==> src/rtl/sync_down_counter.sv <==
// Loadable down counter / interval timer: stops at zero (one-shot) or reloads
// (periodic), with a registered one-cycle terminal-count pulse.
module sync_down_counter #(
  parameter int WIDTH = 4
) (
  input  logic             clk,
  input  logic             clear,
  input  logic             load,
  input  logic [WIDTH-1:0] load_value,
  input  logic             enable,
  input  logic             auto_reload,
  output logic [WIDTH-1:0] Q,
  output logic             tc,
  output logic             busy
);

  typedef enum logic {
    IDLE = 1'b0,
    RUN  = 1'b1
  } state_t;

  state_t           state;
  logic [WIDTH-1:0] reload;

  // busy is the registered image of state, so binding a checker to busy
  // observes the FSM directly.
  always_ff @(posedge clk) begin
    if (clear) begin
      Q      <= '0;
      reload <= '0;
      tc     <= 1'b0;
      busy   <= 1'b0;
      state  <= IDLE;
    end else if (load) begin
      Q      <= load_value;
      reload <= load_value;
      tc     <= 1'b0;
      if (load_value != '0) begin
        state <= RUN;
        busy  <= 1'b1;
      end else begin
        state <= IDLE;
        busy  <= 1'b0;
      end
    end else if (state == RUN && enable) begin
      if (Q > WIDTH'(1)) begin
        Q  <= Q - WIDTH'(1);
        tc <= 1'b0;
      end else if (auto_reload) begin
        // Q==1 jumps straight to the reload value, so Q never reads 0 here.
        Q  <= reload;
        tc <= 1'b1;
      end else begin
        Q     <= '0;
        tc    <= 1'b1;
        state <= IDLE;
        busy  <= 1'b0;
      end
    end else begin
      tc <= 1'b0;
    end
  end

endmodule

==> config.mk <==
export PLATFORM = asap7
export DESIGN_NAME = sync_down_counter
export DESIGN_NICKNAME = d
export VERILOG_FILES = /design/src/rtl/sync_down_counter.sv
export SDC_FILE = /design/constraint.sdc
export NUM_CORES = 1
export LEC_CHECK = 0
export BUFFER_PORTS_ARGS = -buffer_cell BUFx4_ASAP7_75t_R
export CORE_AREA = 1 1 5.8 6
export CORNER = BC
export DETAILED_ROUTE_END_ITERATION = 10
export DIE_AREA = 0 0 6.8 7
export PLACE_DENSITY = 0.67
export SYNTH_ARGS = -nofsm -noshare
export SYNTH_HDL_FRONTEND = slang
export SYNTH_SLANG_ARGS = --single-unit
export TNS_END_PERCENT = 50
==> constraint.sdc <==
# times in ps, capacitances in fF
create_clock -name clk -period 156 [get_ports clk]
set_clock_uncertainty 20 [all_clocks]
set_input_delay 15.6 -clock clk [delete_from_list [all_inputs] [get_ports clk]]
set_output_delay 15.6 -clock clk [all_outputs]
set_load 5 [all_outputs]
# --- Word level (Yosys, flattened, before mapping) ---
# Cells that the tools add are included.
op_classes:
  magnitude_cmp: 1
  n_addsub: 1
  n_eq_ne: 2
  n_mux: 10
  bitwise_logic: 1
  n_reduce_logical: 5
ops:
  columns: ["operator", "count"]
  rows:
  - ["4-bit 2-to-1 mux", 4]
  - ["1-bit 2-to-1 mux", 6]
  - ["4-bit by 1-bit > comparator with 1-bit output, second input constant", 1]
  - ["2-bit != test, second input constant", 2]
  - ["4-bit nonzero test", 1]
  - ["4-bit by 1-bit subtractor with 4-bit output, second input constant", 1]
  - ["3-bit AND reduction", 1]
  - ["3-bit OR reduction", 1]
  - ["2-bit nonzero test", 1]
  - ["1-bit logical AND", 1]
  - ["1-bit inverter", 1]
totals:
  wordCells: 24
  output_inout_bits: 6
  regBits: 10

# --- Logic depth before layout (Yosys ltp) ---
# Gate-level depths: netlist of the first run.
logic_depth:
  ltp_word: 4
  ltp_mapped: 5
  mapped_depth_nobuf: 4

# --- Least setup slack after synthesis of the first run ---
# Ideal clock, no wire load.
synth_timing:
  kind: "reg2reg"
  start: "register Q[1]"
  end: "register Q[1]"
  t_required_ps: 126.8
  n_path_buf: 0
  period_less_slack_ps: 160.6
  t_arrival_ps: 131.4
  stages_incl_launch_ff: 4
  path_slack_ps: -4.6
  path_cell_list: "DFFHQNx1 -> INVx1 -> OR3x1 -> AO32x1"
synth_between:
  elab_chain_len: 4
  word_cells_on_any_way: 5
  cone_classes: "add/sub: 1; order compare: 1; mux: 3"
synth_rtl:
  columns: ["element", "line", "rtl"]
  rows:
  - ["from (decl)", "12", "output logic [WIDTH-1:0] Q,"]
  - ["from (signal assigned)", "35", "Q <= load_value;"]
  - ["from (signal assigned)", "47", "Q <= Q - WIDTH'(1);"]
  - ["from (signal assigned)", "51", "Q <= reload;"]
  - ["4-bit by 1-bit subtractor with 4-bit output or 4-bit by 1-bit > comparator with 1-bit output (tied branches)", "47, 46", null]
  - ["4-bit 2-to-1 mux *", "46", "if (Q > WIDTH'(1)) begin"]
  - ["4-bit 2-to-1 mux *", "45", "end else if (state == RUN && enable) begin"]
  - ["4-bit 2-to-1 mux *", "34", "end else if (load) begin"]
# Mark *: on every way between the ends. The rest lies on a longest branch, timed or not. The select of a mux whose other input is x is not followed.
# A chain may end at the register's enable or synchronous reset.

==> results_dict.tcl, run 1 <==
set metrics [dict create \
    path_max_fanout 4 \
    drive_gt1_share_pct 55.34 \
    endpoint_kind "output pin" \
    die_h_um 7 \
    antenna_left 0 \
    clkSlewWorstSetupHoldPaths_ps 15 \
    area_growth_pct 49.83 \
    min_path_type "input port to flop" \
    p_int_mw 0.1874 \
    worst_ep_required_time_ps 120 \
    clkPwrFrac_pct 29.0 \
    dp_cells 122 \
    fin_nets 113 \
    boundaryPins 15 \
    grt_start_max_net_pins 9 \
    clk_path_buf_depth 2 \
    crit_chain "INVx2, BUFx3, BUFx4f" \
    critical_path.slowest_cell "DFFHQNx1" \
    dp_hpwl_um 135.1 \
    instances_no_fill 139 \
    io_buffers 14 \
    grt_pass1_wl_um 302 \
    seq_area_frac_synth_pct 34.13 \
    slowest_delay_ps 46 \
    yosys_most_used_dff "DFFHQNx1" \
    first_global_vias 730 \
    seq_area_um2 2.931 \
    die_x_um 6.800 \
    synth_top_cells_by_area "DFFHQNx1 (34%), OA21x2 (4.8%), NAND2x1 (4.1%), NOR2x1 (4.1%), OA211x2 (4.1%)" \
    synth_top_area_cell "DFFHQNx1" \
    maxCapViolations 0 \
    syn-instance-count 68 \
    p_comb_share_pct 30.6 \
    num_antenna_cells 0 \
    cts_tree "built" \
    power_leakage_nw 7.748 \
    timing.fmax_mhz 6567 \
    synth_commonest_cells "DFFHQNx1 (10), INVx1 (7), INVx2 (5)" \
    startpoint_type "flop" \
    slew-limit-headroom_pct 91.02 \
    place_congestion 0.4871 \
    crit_family "flip-flops" \
    irDropWorstVdd_mv 5.439 \
    drt-m2-wl_um 66 \
    wl_m3_um 81 \
    clk_latency_ps 30 \
    netlist_area_um2 8.544 \
    drt_first_pass_iters 2 \
    multi_input_area_um2 4.607 \
    p_switching_mw 0.07891 \
    worstSetupPathType "flop to output pin" \
    grt_overflow_total 0 \
    final_util_pct 55.43 \
    cts_root_buf "BUFx2" \
    post-route-period-util_pct 97.62 \
    yosysWarnings 1 \
    syn_area_per_cell_um2 0.1256 \
    start_util_pct 37.00 \
    dieArea_um2 47.60 \
    fin_crit_ps 152.3 \
    drtIter0Drc 7 \
    synth_top_area_share_pct 34.13 \
    tightestPinTransition_ps 28.73 \
    cts.sinks 10 \
    wl_um 173 \
    yosysMostFrequentCell "DFFHQNx1" \
    path_buf_inv 3 \
    cellPowerDensity_nw_per_um2 20810 \
    ys_types 27 \
    post_drt_wl_per_cell_um 1.245 \
    outcome "completed" \
    core_area_um2 23.09 \
    total_power_mw 0.2663 \
    wl_m4_um 17 \
    finalSetupTns_ps 0 \
    finalSetupViolCount 0 \
    top_layer_used "M5" \
    drv_slew 0 \
    viasPerCell 5.338 \
    drcViolationCount 0 \
    numCtsBuffers 3 \
    p_sw_share_pct 29.63 \
    fill_cells 120 \
    synth_nets 77 \
    hold_violations 0 \
    vias 742 \
    h-tree-depth 1 \
    rows 18 \
    ys_ff_latch 10 \
    cp.arrival_ps 117 \
    rsz0062_at_grt "false" \
    grt_usage_pct 5.072 \
    synth_async_sr_flop_share_pct 0 \
    pwr-share-seq_pct 40.5 \
]
## kinds of logic (layout without fill, tap and decap cells)
| group | count (synthesis) | count (layout) | share of synthesized area, % |
|---|---|---|---|
| compound gates | 19 | 19 | 25.60 |
| buf+inv | 16 | 51 | 11.95 |
| flops | 10 | 10 | 34.13 |
| simple gates | 23 | 23 | 28.33 |
## worst reg2reg max path, delay by kind of cell, from the launching register on
family | cells | stage delay [ps]
DFF | 1 | 43
AOI/OAI and AO/OA | 2 | 32
and+or+nand+nor | 1 | 30
buffers and inverters | 1 | 19
## layout make-up
cell class                      instances  area share (%)
Timing Repair Buffer                   35           25.51
Inverter                               12           4.784
Tap cell                               36           8.200
Clock buffer                            4           2.620
Sequential cell                        10           22.89
Multi-Input combinational cell         42           35.99
## flip-flops by register name (all words and copies together) (netlist names)
signal  cells
Q           4
reload      4
state       1
tc          1
## worst paths after layout
check / slack (ps) / startpoint / cells past startpoint / to
min reg2reg: 28 / reload[3]$_SDFFE_PP0P_ / 2 / Q[3]$_SDFFE_PP0P_
max reg2reg: 7 / Q[1]$_SDFFE_PP0P_ / 4 / Q[2]$_SDFFE_PP0P_
min: 4 / load_value[0] / 3 / reload[0]$_SDFFE_PP0P_
max: 4 / state$_SDFFE_PP0P_ / 3 / busy
## cells in the final DEF (no fill, tap or decap), drive strengths merged, types with 2 or more instances in the layout
cell,Yosys,final
OR3,3,3
NOR2,4,4
AND4,3,3
OA21,4,4
NAND2,4,4
AND5,2,2
INV,12,12
BUF,4,39
DFFHQN,10,10
OR4,2,2
AO21,3,3
AOI21,2,2
OAI21,3,3
OA211,3,3
## per-layer routing
layer	vias to the layer above	track usage, %
M7	-	0
M6	0	0
M5	0	2.216
M4	13	2.968
M3	35	9.319
M2	388	10.58
M1	306	-
## metrics by stage
step / hold slack, ps / setup WS, ps / instance area (µm²)
6_report: 3.565 / 3.716 / 12.80
5_1_grt: 3.132 / 0.3330 / 12.80
4_1_cts: 3.449 / 2.578 / 12.68
3_5_place_dp: 13.63 / 2.308 / 11.43
3_3_place_gp: 13.54 / 3.303 / 11.43
2_1_floorplan: -1.215 / -2.405 / 8.558
## power groups by stage
stage | clock (mW) | combinational, mW | sequential (mW)
floorplan | 0 | 0.0470 | 0.112
finish | 0.0771 | 0.0815 | 0.108
detailed placement | 0 | 0.0717 | 0.112
global route | 0.0818 | 0.0843 | 0.108
CTS | 0.0779 | 0.0803 | 0.108
global placement | 0 | 0.0715 | 0.112
## repair_timing
item                       4_1_cts  5_1_grt
hold endpoints to repair         8        0
setup endpoints to repair        2        2
gates resized for setup          2        2
setup buffers                    1        1
hold buffers                    11        0
Note: power is estimated with default switching activity, not from simulation.
==> run 2, diff against run 1 <==
Settings changed: CORE_AREA 1 1 5.8 6 to 1 1 5.5 5.7, DIE_AREA 0 0 6.8 7 to 0 0 6.5 6.7, PLACE_DENSITY 0.67 to 0.74.
==> results_dict.tcl, run 2 (same netlist as run 1, synthesis figures left out) <==
set metrics [dict create \
    num_antenna_cells 0 \
    grt_usage_pct 5.232 \
    cts_root_buf "BUFx2" \
    maxCapViolations 0 \
    wl_m4_um 15 \
    drive_gt1_share_pct 55.00 \
    endpoint "Q[3]" \
    area_growth_pct 45.90 \
    irDropWorstVdd_mv 5.242 \
    endpoint_kind "output pin" \
    place_congestion 0.4745 \
    clkSlewWorstSetupHoldPaths_ps 15 \
    worst_ep_required_time_ps 120 \
    reg2reg_from "Q[3]$_SDFFE_PP0P_" \
    tightestPinTransition_ps 35.20 \
    fill_cells 113 \
    reg_top3 "Q: 4 flops, reload: 4 flops" \
    layout_common_cells "BUFx2 (13), BUFx4 (12), DFFHQNx1 (8)" \
    drcViolationCount 0 \
    drv_slew 0 \
    drtIter0Drc 4 \
    startpoint_type "flop" \
    power_leakage_nw 7.412 \
    die_h_um 6.700 \
    clk_path_buf_depth 2 \
    r2r_cells 4 \
    fin_nets 110 \
    layout_commonest_cell "BUFx2" \
    finalSetupTns_ps 0 \
    viasPerCell 5.373 \
    vias 720 \
    fin_crit_ps 152.9 \
    worstSetupPathType "flop to output pin" \
    rsz0062_at_grt "true" \
    grt_pass1_wl_um 292 \
    place_area_um2 11.05 \
    total_power_mw 0.2646 \
    start_util_pct 42.04 \
    drt-m2-wl_um 69 \
    setup_ws_ps 3.065 \
    dp_hpwl_um 125.5 \
    instances_no_fill 134 \
    outcome "completed" \
    critPathLaunch "Q[3]$_SDFFE_PP0P_" \
    boundaryPins 15 \
    hold_depth 4 \
    clk_latency_ps 30 \
    post-route-period-util_pct 98.04 \
    slew-limit-headroom_pct 89.00 \
    grt_overflow_total 0 \
    grt_start_max_net_pins 9 \
    h-tree-depth 1 \
    finalSetupViolCount 0 \
    hold_violations 0 \
    wl_um 172 \
    final_design_area_no_fill_um2 12.47 \
    antenna_left 0 \
    dieArea_um2 43.55 \
    cp.arrival_ps 117 \
    r2r_end "Q[1]$_SDFFE_PP0P_" \
    timing.fmax_mhz 6539 \
    preCtsSetupSlack_ps -2.415 \
    path_max_fanout 6 \
    rows 17 \
    die_x_um 6.500 \
    core_area_um2 20.32 \
    r2r_slack_ps 4 \
    dp_cells 117 \
    wl_m3_um 83 \
    cts_tree "built" \
    post_drt_wl_per_cell_um 1.284 \
    final_util_pct 61.33 \
    min_path_type "input port to flop" \
    drt_first_pass_iters 2 \
    whs_ps 1.570 \
    cts.sinks 10 \
    numCtsBuffers 3 \
    cellPowerDensity_nw_per_um2 21230 \
    top_layer_used "M5" \
    io_buffers 14 \
    first_global_vias 715 \
]
[run 2: routing by layer]
| metal | track usage, % | up-vias |
|---|---|---|
| M1 | - | 300 |
| M2 | 10.63 | 370 |
| M3 | 10.95 | 40 |
| M4 | 2.430 | 10 |
| M5 | 1.436 | 0 |
| M6 | 0 | 0 |
| M7 | 0 | - |
[run 2: worst max-delay path, cell delays in order (launching register included)]
cell	delay (ps)
DFFHQNx2	56
INVx2	10
BUFx4	22
[run 2: layout make-up]
class,count,area (µm²),area share (%)
Clock buffer,4,0.3353,2.690
Timing Repair Buffer,32,2.974,23.86
Sequential cell,10,2.945,23.63
Inverter,12,0.6124,4.912
Tap cell,34,0.9914,7.953
Multi-Input combinational cell,42,4.607,36.96
[run 2: worst min-delay path by stage]
stage	startpoint	to	slack [ps]
after floorplan	load_value[3]	reload[3]$_SDFFE_PP0P_	-1
after global placement	clear	state$_SDFFE_PP0P_	13
after detailed placement	clear	state$_SDFFE_PP0P_	14
after CTS	auto_reload	Q[3]$_SDFFE_PP0P_	1
after global routing	auto_reload	Q[3]$_SDFFE_PP0P_	2
final	auto_reload	Q[3]$_SDFFE_PP0P_	2
[run 2: timing repair]
item / CTS / global route
endpoints found under the setup margin: 3 / 3
resized for setup: 3 / 2
hold buffers: 10 / 0
setup buffers: 0 / 3
hold endpoints to repair: 8 / 0
[run 2: power by group]
part	internal [mW]	switching, mW
registers	0.103	0.00736
logic	0.0410	0.0349
clock network	0.0412	0.0368
total	0.186	0.0791
==> run 3, diff against run 2 <==
Settings changed: CELL_PAD_IN_SITES_DETAIL_PLACEMENT from default to 1, CELL_PAD_IN_SITES_GLOBAL_PLACEMENT from default to 1, CORE_AREA 1 1 5.5 5.7 to 1 1 6 6.2, DIE_AREA 0 0 6.5 6.7 to 0 0 7 7.2, PLACE_DENSITY 0.74 to 0.76.
==> results_dict.tcl, run 3 (same netlist as run 1, synthesis figures left out) <==
set metrics [dict create \
    hold_violations 1 \
    instances_no_fill 137 \
    grt_pass1_wl_um 350 \
    crit_chain "INVx2, BUFx6f, BUFx4f" \
    dp_cells 123 \
    top_layer_used "M5" \
    place_area_um2 11.52 \
    cp.arrival_ps 116 \
    grt_overflow_total 0 \
    irDropWorstVdd_mv 6.083 \
    final_design_area_no_fill_um2 12.71 \
    drt-m2-wl_um 77 \
    io_buffers 14 \
    maxCapViolations 0 \
    crit_family "flip-flops" \
    cts.sinks 10 \
    worstSetupPathType "flop to output pin" \
    min_path_type "input port to flop" \
    outcome "complete, but fails checks" \
    clk_latency_ps 30 \
    path_max_fanout 4 \
    wl_um 202 \
    h-tree-depth 1 \
    final_util_pct 52.66 \
    tightestPinTransition_ps 28.86 \
    boundaryPins 15 \
    die_h_um 7.200 \
    whs_ps -0.2378 \
    start_util_pct 35.39 \
    place_congestion 0.4780 \
    endpoint_kind "output pin" \
    path_buf_inv 3 \
    slew-limit-headroom_pct 90.98 \
    area_growth_pct 48.80 \
    post_drt_wl_per_cell_um 1.474 \
    reg_top3 "Q: 4 flops, reload: 4 flops" \
    violations "negative hold slack" \
    finalSetupViolCount 0 \
    fin_nets 111 \
    antenna_left 0 \
    power_leakage_nw 7.723 \
    drive_gt1_share_pct 54.46 \
    post-route-period-util_pct 97.30 \
    cts_tree "built" \
    rows 18 \
    dieArea_um2 50.40 \
    grt_start_max_net_pins 9 \
    cellPowerDensity_nw_per_um2 21020 \
    startpoint_type "flop" \
    drv_slew 0 \
    viasPerCell 5.365 \
    drt_first_pass_iters 2 \
    numCtsBuffers 3 \
    first_global_vias 775 \
    vias 735 \
    total_power_mw 0.2672 \
    critical_path.slowest_cell "DFFHQNx1" \
    grt_usage_pct 5.473 \
    timing.fmax_mhz 6588 \
    rsz0062_at_grt "false" \
    die_x_um 7 \
    cts_root_buf "BUFx2" \
    drcViolationCount 0 \
    num_antenna_cells 0 \
    clkSlewWorstSetupHoldPaths_ps 16 \
    drtIter0Drc 7 \
    wl_m4_um 18 \
    core_area_um2 24.14 \
    wl_m3_um 101 \
    fin_crit_ps 151.8 \
    layout_commonest_cell "BUFx4" \
    slowest_delay_ps 46 \
    worst_ep_required_time_ps 120 \
    dp_hpwl_um 154.8 \
    layout_common_cells "BUFx4 (12), BUFx2 (11), DFFHQNx1 (9)" \
    clk_path_buf_depth 2 \
]
==> run 3: path summary, 6_finish.rpt <==
path | from | endpoint | slack (ps) | cells past startpoint
worst max-delay path | state$_SDFFE_PP0P_ | busy | 4 | 3
worst min-delay path | auto_reload | Q[3]$_SDFFE_PP0P_ | -0.2 | 4
worst max register to register | Q[2]$_SDFFE_PP0P_ | Q[1]$_SDFFE_PP0P_ | 6 | 5
worst min register to register | reload[3]$_SDFFE_PP0P_ | reload[3]$_SDFFE_PP0P_ | 23 | 1
==> run 3: worst min-delay path: stages <==
cell	delay (ps)
BUFx4	17
INVx2	8
OR4x1	14
AOI21x1	7
==> run 3: metrics by stage <==
stage	setup TNS, ps	worst slack, ps
floorplan	-4.547	-2.405
global route	0	0.2128
finish	0	4.214
CTS	0	3.114
detailed placement	0	2.349
global placement	0	3.197
==> run 3: per-layer routing <==
metal	track usage (%)	vias up
M3	11.24	36
M1	-	302
M7	0	-
M4	2.295	11
M6	0	0
M5	1.981	0
M2	11.16	386
==> run 3: cell type report <==
class,instances,area [µm²]
clock buffers,4,0.3353
fillers,179,11.43
inverters,12,0.6124
multi-input cells,42,4.607
flip-flops and latches,10,2.931
well taps,36,1.050
repair buffers,33,3.178
==> run 3: what timing repair did <==
action                                  4_1_cts  5_1_grt
pin swaps                                     0        0
gates resized for setup                       2        2
hold endpoints to repair                      7        1
hold buffers                                  7        1
setup buffers                                 1        1
endpoints found under the setup margin        2        3
==> run 3: where the power goes <==
group,switching [mW],internal (mW),total [mW]
sequential,0.00458,0.103,0.108
combinational,0.0388,0.0430,0.0818
clock,0.0366,0.0412,0.0777
